`src/rtl/multicycle_control.sv`:
```
`default_nettype none
// ============================================================================
//  Module      : multicycle_control
//  Description : Main control FSM for a multicycle MIPS-style datapath.
//                Sequences fetch / decode / execute / memory / write-back
//                steps and drives the datapath strobes and selects. Memory
//                states wait on MemReady and are bounded by a timeout.
//  Ports       : clk, rst_n            - clock, async active-low reset
//                Opcode[5:0]           - IR[31:26], valid from DECODE on
//                MemReady              - memory access completes when high
//                PCWrite .. BranchNe   - 1-bit datapath strobes / selects
//                AluSrcB, PCSource,
//                AluOp [1:0]           - datapath mux selects / ALU op class
//                MemErr, IllegalOp     - one-cycle error pulses
//                State[3:0]            - current state, for debug
//  Config      : MC_ILLEGAL_HALT_EN - when defined, an illegal opcode parks
//                the FSM in HALT until reset; otherwise it returns to FETCH.
//  Revision    : 1.0 - initial release
// ============================================================================
module multicycle_control #(
  parameter int MEM_TIMEOUT = 15
) (
  input  logic       clk,
  input  logic       rst_n,
  input  logic [5:0] Opcode,
  input  logic       MemReady,
  output logic       PCWrite,
  output logic       PCWriteCond,
  output logic       IorD,
  output logic       MemRead,
  output logic       MemWrite,
  output logic       MemtoReg,
  output logic       IRWrite,
  output logic       RegWrite,
  output logic       RegDst,
  output logic       AluSrcA,
  output logic       BranchNe,
  output logic [1:0] AluSrcB,
  output logic [1:0] PCSource,
  output logic [1:0] AluOp,
  output logic       MemErr,
  output logic       IllegalOp,
  output logic [3:0] State
);

  localparam logic [7:0] C_TIMEOUT = 8'(MEM_TIMEOUT);

  localparam logic [5:0] C_OP_RTYPE = 6'b000000;
  localparam logic [5:0] C_OP_J     = 6'b000010;
  localparam logic [5:0] C_OP_BEQ   = 6'b000100;
  localparam logic [5:0] C_OP_BNE   = 6'b000101;
  localparam logic [5:0] C_OP_ADDI  = 6'b001000;
  localparam logic [5:0] C_OP_LW    = 6'b100011;
  localparam logic [5:0] C_OP_SW    = 6'b101011;

  typedef enum logic [3:0] {
    S_FETCH  = 4'd0,
    S_DECODE = 4'd1,
    S_MEMADR = 4'd2,
    S_MEMRD  = 4'd3,
    S_MEMWB  = 4'd4,
    S_MEMWR  = 4'd5,
    S_EXEC   = 4'd6,
    S_RWB    = 4'd7,
    S_BRANCH = 4'd8,
    S_ADDIEX = 4'd9,
    S_ADDIWB = 4'd10,
    S_JUMP   = 4'd11,
    S_HALT   = 4'd12
  } state_t;

  state_t     state_q, state_d;
  logic [7:0] cnt_q, cnt_d;
  logic       wait_st;
  logic       timeout;

  // Only these three states wait on the memory handshake.
  assign wait_st = (state_q == S_FETCH) || (state_q == S_MEMRD) || (state_q == S_MEMWR);
  // A same-cycle MemReady wins over the timeout.
  assign timeout = wait_st && !MemReady && (cnt_q == C_TIMEOUT);

  always_ff @(posedge clk or negedge rst_n) begin
    if (!rst_n) begin
      state_q <= S_FETCH;
      cnt_q   <= 8'd0;
    end else begin
      state_q <= state_d;
      cnt_q   <= cnt_d;
    end
  end

  // Counter clears on any state change and on timeout (FETCH->FETCH).
  always_comb begin
    cnt_d = cnt_q;
    if ((state_d != state_q) || timeout) begin
      cnt_d = 8'd0;
    end else if (wait_st && !MemReady) begin
      cnt_d = cnt_q + 8'd1;
    end
  end

  always_comb begin
    state_d     = state_q;
    PCWrite     = 1'b0;
    PCWriteCond = 1'b0;
    IorD        = 1'b0;
    MemRead     = 1'b0;
    MemWrite    = 1'b0;
    MemtoReg    = 1'b0;
    IRWrite     = 1'b0;
    RegWrite    = 1'b0;
    RegDst      = 1'b0;
    AluSrcA     = 1'b0;
    BranchNe    = 1'b0;
    AluSrcB     = 2'b00;
    PCSource    = 2'b00;
    AluOp       = 2'b00;
    MemErr      = 1'b0;
    IllegalOp   = 1'b0;

    case (state_q)
      S_FETCH: begin
        MemRead = 1'b1;
        AluSrcB = 2'b01;
        IRWrite = MemReady;
        PCWrite = MemReady;
        if (MemReady)     state_d = S_DECODE;
        else if (timeout) state_d = S_FETCH;
      end
      S_DECODE: begin
        AluSrcB = 2'b11;
        case (Opcode)
          C_OP_LW, C_OP_SW:   state_d = S_MEMADR;
          C_OP_RTYPE:         state_d = S_EXEC;
          C_OP_BEQ, C_OP_BNE: state_d = S_BRANCH;
          C_OP_ADDI:          state_d = S_ADDIEX;
          C_OP_J:             state_d = S_JUMP;
          default: begin
            IllegalOp = 1'b1;
`ifdef MC_ILLEGAL_HALT_EN
            state_d = S_HALT;
`else
            state_d = S_FETCH;
`endif
          end
        endcase
      end
      S_MEMADR: begin
        AluSrcA = 1'b1;
        AluSrcB = 2'b10;
        state_d = (Opcode == C_OP_SW) ? S_MEMWR : S_MEMRD;
      end
      S_MEMRD: begin
        MemRead = 1'b1;
        IorD    = 1'b1;
        if (MemReady)     state_d = S_MEMWB;
        else if (timeout) state_d = S_FETCH;
      end
      S_MEMWB: begin
        RegWrite = 1'b1;
        MemtoReg = 1'b1;
        state_d  = S_FETCH;
      end
      S_MEMWR: begin
        MemWrite = 1'b1;
        IorD     = 1'b1;
        if (MemReady || timeout) state_d = S_FETCH;
      end
      S_EXEC: begin
        AluSrcA = 1'b1;
        AluOp   = 2'b10;
        state_d = S_RWB;
      end
      S_RWB: begin
        RegWrite = 1'b1;
        RegDst   = 1'b1;
        state_d  = S_FETCH;
      end
      S_BRANCH: begin
        AluSrcA     = 1'b1;
        AluOp       = 2'b01;
        PCWriteCond = 1'b1;
        PCSource    = 2'b01;
        BranchNe    = (Opcode == C_OP_BNE);
        state_d     = S_FETCH;
      end
      S_ADDIEX: begin
        AluSrcA = 1'b1;
        AluSrcB = 2'b10;
        state_d = S_ADDIWB;
      end
      S_ADDIWB: begin
        RegWrite = 1'b1;
        state_d  = S_FETCH;
      end
      S_JUMP: begin
        PCWrite  = 1'b1;
        PCSource = 2'b10;
        state_d  = S_FETCH;
      end
      S_HALT:  state_d = S_HALT;
      default: state_d = S_FETCH;
    endcase

    MemErr = timeout;

    // Outputs are forced quiet the moment reset asserts, before the
    // asynchronous state reset is visible to the decode.
    if (!rst_n) begin
      PCWrite     = 1'b0;
      PCWriteCond = 1'b0;
      IorD        = 1'b0;
      MemRead     = 1'b0;
      MemWrite    = 1'b0;
      MemtoReg    = 1'b0;
      IRWrite     = 1'b0;
      RegWrite    = 1'b0;
      RegDst      = 1'b0;
      AluSrcA     = 1'b0;
      BranchNe    = 1'b0;
      AluSrcB     = 2'b00;
      PCSource    = 2'b00;
      AluOp       = 2'b00;
      MemErr      = 1'b0;
      IllegalOp   = 1'b0;
    end
  end

  assign State = state_q;

endmodule
`default_nettype wire

```
`config.mk`:
```
export PLATFORM = ihp-sg13g2
export DESIGN_NAME = multicycle_control
export DESIGN_NICKNAME = d
export VERILOG_FILES = /design/src/rtl/multicycle_control.sv
export SDC_FILE = /design/constraint.sdc
export NUM_CORES = 1
export LEC_CHECK = 0
export ABC_AREA = 1
export BUFFER_PORTS_ARGS = -buffer_cell sg13g2_buf_2
export CORE_AREA = 18 18 81 84
export DETAILED_ROUTE_END_ITERATION = 7
export DIE_AREA = 0 0 99 102
export GPL_TIMING_DRIVEN = 1
export PLACE_DENSITY = 0.74
export SLEW_MARGIN = 20
export SYNTH_ARGS = -nofsm -noshare
export SYNTH_HDL_FRONTEND = slang
export SYNTH_SLANG_ARGS = --single-unit
export TNS_END_PERCENT = 30
```
`constraint.sdc`:
```
create_clock -name clk -period 3.15 [get_ports clk]
set_clock_uncertainty 0.15 [all_clocks]
set_input_delay 0.315 -clock clk [delete_from_list [all_inputs] [get_ports clk]]
set_output_delay 0.315 -clock clk [all_outputs]
set_load 0.005 [all_outputs]
```
==> results of run 1 <==
worst reg2reg max path: stages, from the launching register on:
cell and delay, ns:
dfrbpq_1 0.28, inv_1 0.06, nor2_1 0.14, inv_2 0.07, nor2_2 0.08, inv_1 0.06
nand2_1 0.04, a21oi_1 0.06, nand2_2 0.06, nor2_2 0.04, xnor2_1 0.20, nor3_1 0.14
power by group through the flow:
stage / combinational, mW / clock (mW) / sequential (mW)
after floorplan: 0.160 / 0 / 0.279
after global placement: 0.236 / 0 / 0.285
after detailed placement: 0.241 / 0 / 0.285
after CTS: 0.242 / 0.0484 / 0.281
after global routing: 0.275 / 0.0560 / 0.284
final: 0.241 / 0.0469 / 0.280
logic make-up after synthesis:
group | Yosys count | share of synthesized area [%]
AOI/OAI and AO/OA | 11 | 6.104
xor gates and xnor gates | 7 | 5.697
buffers and inverters | 29 | 9.257
DFF | 12 | 32.96
and+or+nand+nor | 93 | 45.98
per-stage QoR:
stage / hold WS [ns] / instances
floorplan: 0.1665 / 152
global placement: 0.1864 / 183
detailed placement: 0.1920 / 183
CTS: 0.2142 / 186
global route: 0.2381 / 186
finish: 0.2125 / 186
placed cells by master (no fill, tap or decap):
master,instances
inv_1,25
nand2_2,7
and3_1,2
nor3_2,1
nand3b_1,3
nor3_1,12
dfrbpq_1,12
nor2_2,7
nor4_1,2
a221oi_1,1
xor2_1,2
buf_2,34
nand2b_1,4
nand2_1,22
a21o_1,1
o21ai_1,2
nor2_1,23
or2_1,1
xnor2_1,5
nand3_1,6
a21oi_1,7
buf_1,2
nand4_1,2
nor2b_1,1
inv_2,2
state kept, by name (all words and copies together) (netlist names):
signal and count:
State 4, cnt_q 8
area by class of cell:
| type | instances | area (µm²) | share of cell area (%) |
|---|---|---|---|
| clock buffer | 3 | 27.22 | 1.301 |
| inverter | 27 | 150.6 | 7.199 |
| multi-input combinational | 111 | 1031 | 49.26 |
| timing repair buffer | 33 | 295.7 | 14.14 |
| sequential | 12 | 587.9 | 28.10 |
path summary, 6_finish.rpt:
check                                       endpoint            startpoint  cells after the start
worst max-delay path                        BranchNe    State[3]$_DFF_PN0_                      8
worst min-delay path            cnt_q[4]$_DFFE_PN0P_  cnt_q[4]$_DFFE_PN0P_                      2
worst max register to register  cnt_q[6]$_DFFE_PN0P_    State[1]$_DFF_PN0_                     11
worst min register to register  cnt_q[4]$_DFFE_PN0P_  cnt_q[4]$_DFFE_PN0P_                      2
max in group asynchronous         State[0]$_DFF_PN0_                 rst_n                      3
min in group asynchronous         State[2]$_DFF_PN0_                 rst_n                      2
per-layer routing:
layer,track usage (%),vias to the layer above,part of all wire [%]
Metal1,-,554,-
Metal2,13.73,459,48
Metal3,9.030,44,47
Metal4,0,0,5.2
Metal5,0,-,0
==> flow_summary.toml, run 1 <==
[drt]
post_drt_wl_per_cell_um = 20.69
dr_wl_metal4_um = 202
drt-pass1-iter-count = 4
drc = 0
drt-metal2-wl_mm = 1.848
detailroute.via_count = 1057
metal3_length_mm = 1.799
drt-total-wl_mm = 3.849
drt_iter0_drc = 80
viasPerCell = 5.683
ant_nets = 0

[floorplanning]
die_w_um = 99
tap_cells = 0
io_pins = 32
initial_core_util_pct = 44.48
core_region_area_um2 = 4010
row_count = 17
die_y_um = 102
die_area_um2 = 10100

[placed_design]
io_buffer_count = 31
hpwl_mm = 3.381
routabilityCongestion = 0.5621
post-place-ws_ns = 1.548
detailed_place.area_um2 = 2065

[power_and_ir_drop]
seq_power_share_pct = 49.4
switching_power_uw = 201.8
comb_power_share_pct = 42.4
p_clk_share_pct = 8.3
power_density_nw_per_um2 = 271.5
ir_drop_mv = 1.465
power_uw = 567.9
power.leakage_nw = 123.9
power.internal_uw = 366.0
swShare_pct = 35.53

[timing]
fmax_ghz = 0.5836
finalHoldViolations = 0
fin_crit_ns = 1.713
fin_ws_ns = 1.437
setup_tns_ns = 0
drv_fanout = 0
worst_pin_slew_ns = 0.2959
setup_violations = 0
rsz0062_at_grt = "no"
fin_crit_sh_pct = 54.40
drv_slew = 0
max-slew-margin-rel_pct = 88.20

[synth]
synth_cells = 152
synth.largest_area_cell = "dfrbpq_1"
synthTopCellsByArea = "dfrbpq_1, nor2_1, nand2_1"
syn_area_per_cell_um2 = 11.73
yosysUniqueCellTypes = 24
yosysMostFrequentCell = "inv_1"
ys_ff_latch = 12
syn-cell-area_um2 = 1784
yosys_warnings = 1
synth.top_cells.by_count = "inv_1, nor2_1, nand2_1"
seq_area_frac_synth_pct = 32.96
yosys_most_used_dff = "dfrbpq_1"
syn_nets = 161
yosysTopAreaCellShare_pct = 32.96

[critical_path]
cp.arrival_ns = 1.25
slowest_delay_ns = 0.29
path_class = "reg -> out"
critPathTopFamily = "simple AND/OR/NAND/NOR gates"
cp_cell_sequence = "inv_1 -> nor2_1 -> inv_1 -> nor2_1 -> inv_1 -> nor2_1 -> and3_1 -> buf_2"
startpoint_type = "register"
reg2reg_slack_ns = 1.64
path_buf_inv = 4
crit_slowest_cell = "dfrbpq_1"
cp-end-kind = "output pin"
cp_max_fo = 7
required_ns = 2.68

[clocking]
holdBufCountCts = 0
root_buffer = "buf_2"
postCtsSetupRepairBufs = 0
clock_latency_ns = 0.17
cts_tree = "done"
h-tree-depth = 1
clockBufferDepth = 2
cts_made_buffers = 3
cts_sinks = 12
cts_resized = 0
path_clk_slew_ns = 0.06

[global_routing]
grt_max_degree = 9
grt_pass1_vias = 1051
overflow = 0
grt_pass1_wl_mm = 6.300
antenna_found_initial = 0
grtUsageTotal_pct = 5.580

[finish]
area_growth_pct = 17.29
final_cell_area_um2 = 2092
fill_cells = 266
diodes = 0
fin_util_pct = 52.17
drive_gt1_share_pct = 27.42
final_nets = 197

[worst_hold_path]
hold_class = "reg -> reg"

[outcome]
status = "finished clean"

[run]
cap_viol_max_count = 0
No activity file was read; power rests on OpenSTA's default activity.
==> run 2, diff against run 1 <==
clock period = 1.6 ns   (was 3.15 ns; I/O delays follow)
==> flow_summary.toml, run 2 (same netlist as run 1, synthesis figures left out) <==
[outcome]
status = "finished clean"

[global_routing]
overflow = 0
antenna_found_initial = 0
grt_max_degree = 9
grt_pass1_vias = 1103
grt_pass1_wl_mm = 6.422
grtUsageTotal_pct = 5.674

[finish]
final_cell_mix = "buf_2, inv_1, nand2_1, nor2_1"
final-instance-count-excl-fill = 191
drive_gt1_share_pct = 28.80
area_growth_pct = 20.96
multiInputGateArea_um2 = 1041
fill_cells = 235
largest_register_ffs = 8
layout.area.seq_um2 = 589.7
largest-register = "cnt_q"
final_nets = 202
fin_util_pct = 53.80
diodes = 0
mostFrequentLayoutCell = "buf_2"

[placed_design]
hpwl_mm = 3.281
routabilityCongestion = 0.5654
io_buffer_count = 31
placed_cells = 185

[worst_hold_path]
hold_class = "in -> async"

[drt]
detailroute.via_count = 1090
drc = 0
ant_nets = 0
post_drt_wl_per_cell_um = 20.44
viasPerCell = 5.707
drt-total-wl_mm = 3.904
drt_iter0_drc = 77
drt-pass1-iter-count = 4

[floorplanning]
die_y_um = 102
io_pins = 32
die_area_um2 = 10100
die_w_um = 99
initial_core_util_pct = 44.48
tap_cells = 0
row_count = 17
core_region_area_um2 = 4010

[timing]
drv_slew = 0
holdWs_ns = 0.08238
worst_pin_slew_ns = 0.2364
fmax_ghz = 0.6730
max-slew-margin-rel_pct = 90.57
fin_crit_ns = 1.486
drv_fanout = 0
fin_crit_sh_pct = 92.86
finalHoldViolations = 0
setup_violations = 0

[clocking]
root_buffer = "buf_2"
cts_tree = "done"
h-tree-depth = 1
path_clk_slew_ns = 0.07
cts_made_buffers = 3
cts_sinks = 12
clock_latency_ns = 0.17
clockBufferDepth = 2
holdBufCountCts = 0

[critical_path]
cp.arrival_ns = 1.38
cp-end-kind = "register"
path_class = "reg -> reg"
r2r_end = "cnt_q[4]$_DFFE_PN0P_"
reg2reg_slack_ns = 0.11
cp-startpoint = "State[0]$_DFF_PN0_"
critPathCapture = "cnt_q[4]$_DFFE_PN0P_"
worst-r2r-cell-count = 11
required_ns = 1.50
cp_max_fo = 8
startpoint_type = "register"
r2r_start = "State[0]$_DFF_PN0_"

[power_and_ir_drop]
ir_drop_mv = 2.937
power.leakage_nw = 127.3
power_density_nw_per_um2 = 558.9

[run]
cap_viol_max_count = 0
run 2: changes by cell type in the layout (fill, tap and decap cells not counted):
cell	before	now
nor2_2	7	8
nor2_1	23	22
dfrbpq_2	0	1
nor3_1	12	11
dfrbpq_1	12	11
buf_1	2	6
buf_8	0	1
nor3_2	1	2
run 2: routing by layer:
metal   track usage [%]  routed length (µm)  up-vias
Metal1                -                   -      568
Metal5                0                   0        -
Metal2            13.59                1887      487
Metal3            9.476                1836       35
Metal4                0                 180        0
run 2: stage by stage:
| step | instance area (µm²) | worst slack [ns] | TNS, ns | total power, mW |
|---|---|---|---|---|
| 3_5_place_dp | 2079 | 0.09309 | 0 | 1.035 |
| 3_3_place_gp | 2079 | 0.1279 | 0 | 1.032 |
| 4_1_cts | 2107 | 0.001319 | 0 | 1.128 |
| 5_1_grt | 2157 | -0.03223 | -0.1634 | 1.287 |
| 2_1_floorplan | 1784 | 0.3316 | 0 | 0.8640 |
| 6_report | 2157 | 0.1142 | 0 | 1.206 |
run 2: area by class of cell:
| class | instances | area share [%] |
|---|---|---|
| flip-flops and latches | 12 | 27.33 |
| inverters | 27 | 6.981 |
| multi-input cells | 111 | 48.28 |
| clock buffers | 3 | 1.262 |
| repair buffers | 38 | 16.15 |
run 2: timing repair:
item | 4_1_cts | 5_1_grt
setup buffers | 0 | 3
endpoints found under the setup margin | 0 | 13
gates resized for setup | 0 | 3
hold endpoints to repair | 0 | 0
run 2: where the power goes:
group,internal [mW],switching (mW)
logic,0.245,0.316
clock network,0.0376,0.0600
registers,0.500,0.0464
total,0.783,0.423
run 2: worst min path at each step:
| stage | end | depth (start not counted) |
|---|---|---|
| 6_report | State[3]$_DFF_PN0_ | 1 |
| 5_1_grt | State[3]$_DFF_PN0_ | 1 |
| 4_1_cts | cnt_q[7]$_DFFE_PN0P_ | 1 |
| 3_5_place_dp | cnt_q[1]$_DFFE_PN0P_ | 3 |
| 3_3_place_gp | cnt_q[4]$_DFFE_PN0P_ | 2 |
| 2_1_floorplan | State[0]$_DFF_PN0_ | 0 |
run 2: worst max-delay path, cell delays in order, from the launching register on:
cell	delay, ns
dfrbpq_1	0.26
inv_1	0.06
nor2_2	0.10
nand2_2	0.09
nand3_1	0.06
nand2_2	0.08
nand3_1	0.08
nand2_2	0.06
nor2_2	0.08
xnor2_1	0.13
buf_8	0.11
nor3_1	0.08
==> run 3, diff against run 2 <==
CORE_AREA = 22 22 85 88   (was 18 18 81 84)
DIE_AREA = 0 0 107 110   (was 0 0 99 102)
SETUP_SLACK_MARGIN = 0.3   (was default)
==> flow_summary.toml, run 3 (same netlist as run 1, synthesis figures left out) <==
[outcome]
status = "finished clean"

[floorplanning]
die_y_um = 110
die_w_um = 107
core_region_area_um2 = 4041
initial_core_util_pct = 44.14
tap_cells = 0
io_pins = 32
row_count = 17
die_area_um2 = 11770

[critical_path]
path_buf_inv = 4
cp_cell_sequence = "inv_2 -> nor2_2 -> nand2_2 -> buf_1 -> inv_1 -> nand3_1 -> nand2_2 -> nor2_1 -> nand2_1 -> nand2_2 -> buf_2 -> nor3_1"
path_class = "reg -> reg"
required_ns = 1.50
critPathTopFamily = "simple AND/OR/NAND/NOR gates"
cp.arrival_ns = 1.37
slowest_delay_ns = 0.24
crit_slowest_cell = "dfrbpq_2"
startpoint_type = "register"
path_common_cell = "nand2_2"
cp_max_fo = 6
cp-end-kind = "register"

[placed_design]
routabilityCongestion = 0.5007
hpwl_mm = 3.308
placed_cells = 183
io_buffer_count = 31

[global_routing]
grt_pass1_wl_mm = 7.653
grt_max_degree = 9
antenna_found_initial = 0
overflow = 0
grtUsageTotal_pct = 5.724
grt_pass1_vias = 1239

[drt]
drc = 0
drt-total-wl_mm = 4.705
drt_iter0_drc = 83
viasPerCell = 5.573
drt-pass1-iter-count = 4
post_drt_wl_per_cell_um = 21.39
ant_nets = 0
detailroute.via_count = 1226

[finish]
mostFrequentLayoutCell = "buf_2"
area_growth_pct = 37.64
final-instance-count-excl-fill = 220
fill_cells = 221
fin_util_pct = 60.75
diodes = 0
largest_register_ffs = 8
final_cell_mix = "buf_2, buf_1, inv_1, nand2_1, nor2_1"
drive_gt1_share_pct = 34.55
final_nets = 231
largest-register = "cnt_q"

[timing]
drv_fanout = 0
fin_crit_ns = 1.472
setup_violations = 0
fmax_ghz = 0.6794
drv_slew = 0
finalHoldViolations = 0
max-slew-margin-rel_pct = 91.17
worst_pin_slew_ns = 0.2215
fin_crit_sh_pct = 92.00
rsz0062_at_grt = "yes"
setup_tns_ns = 0
holdWs_ns = 0.1403

[clocking]
clock_latency_ns = 0.18
cts_sinks = 12
root_buffer = "buf_2"
cts_tree = "done"
h-tree-depth = 1
path_clk_slew_ns = 0.09
clockBufferDepth = 2
cts_made_buffers = 3

[power_and_ir_drop]
power_density_nw_per_um2 = 572.2
ir_drop_mv = 3.847
power.leakage_nw = 115.0

[run]
cap_viol_max_count = 0

[worst_hold_path]
hold_class = "in -> reg"
## run 3: worst register-to-register path, stage delays in order, from the launching register on
cell and delay (ns):
dfrbpq_2 0.24, inv_2 0.04, nor2_2 0.12, nand2_2 0.09, buf_1 0.08, inv_1 0.04, nand3_1 0.11, nand2_2 0.06
nor2_1 0.05, nand2_1 0.05, nand2_2 0.06, buf_2 0.11, nor3_1 0.13
## run 3: final timing paths
check	start	to	slack, ns	cells after the start
max	State[0]$_DFF_PN0_	cnt_q[4]$_DFFE_PN0P_	0.13	12
min	Opcode[3]	State[1]$_DFF_PN0_	0.14	3
max reg2reg	State[0]$_DFF_PN0_	cnt_q[4]$_DFFE_PN0P_	0.13	12
min reg2reg	cnt_q[1]$_DFFE_PN0P_	cnt_q[1]$_DFFE_PN0P_	0.23	3
max in group asynchronous	rst_n	cnt_q[7]$_DFFE_PN0P_	1.04	2
min in group asynchronous	rst_n	State[2]$_DFF_PN0_	0.20	2
## run 3: report_power, final
| part | total, mW | switching [mW] | internal [mW] |
|---|---|---|---|
| Combinational | 0.752 | 0.412 | 0.339 |
| Sequential | 0.548 | 0.0441 | 0.504 |
| Clock | 0.105 | 0.0669 | 0.0378 |
## run 3: layer usage
metal | vias up | global-route usage (%) | wire [µm]
Metal1 | 624 | - | -
Metal2 | 536 | 16.01 | 2740
Metal5 | - | 0 | 20
Metal3 | 62 | 7.580 | 1666
Metal4 | 4 | 0.2859 | 278
## run 3: area by class of cell
class	count	area, µm²	share of cell area, %
repair buffers	67	571.5	23.28
clock buffers	3	27.22	1.109
flip-flops and latches	12	595.1	24.24
inverters	27	154.2	6.282
multi-input cells	111	1107	45.08
## run 3: metrics by stage
step / instance area, µm² / power [mW] / setup WS, ns
after floorplan: 1784 / 0.8640 / 0.3316
after global placement: 2065 / 1.029 / 0.09351
after detailed placement: 2065 / 1.033 / 0.1019
after CTS: 2444 / 1.364 / 0.2389
after global routing: 2455 / 1.492 / 0.05491
final: 2455 / 1.405 / 0.1280
## run 3: repair_timing
action	4_1_cts	5_1_grt
setup buffers	33	1
endpoints found under the setup margin	19	24
pin swaps	14	6
hold buffers	0	0
gates resized for setup	20	1
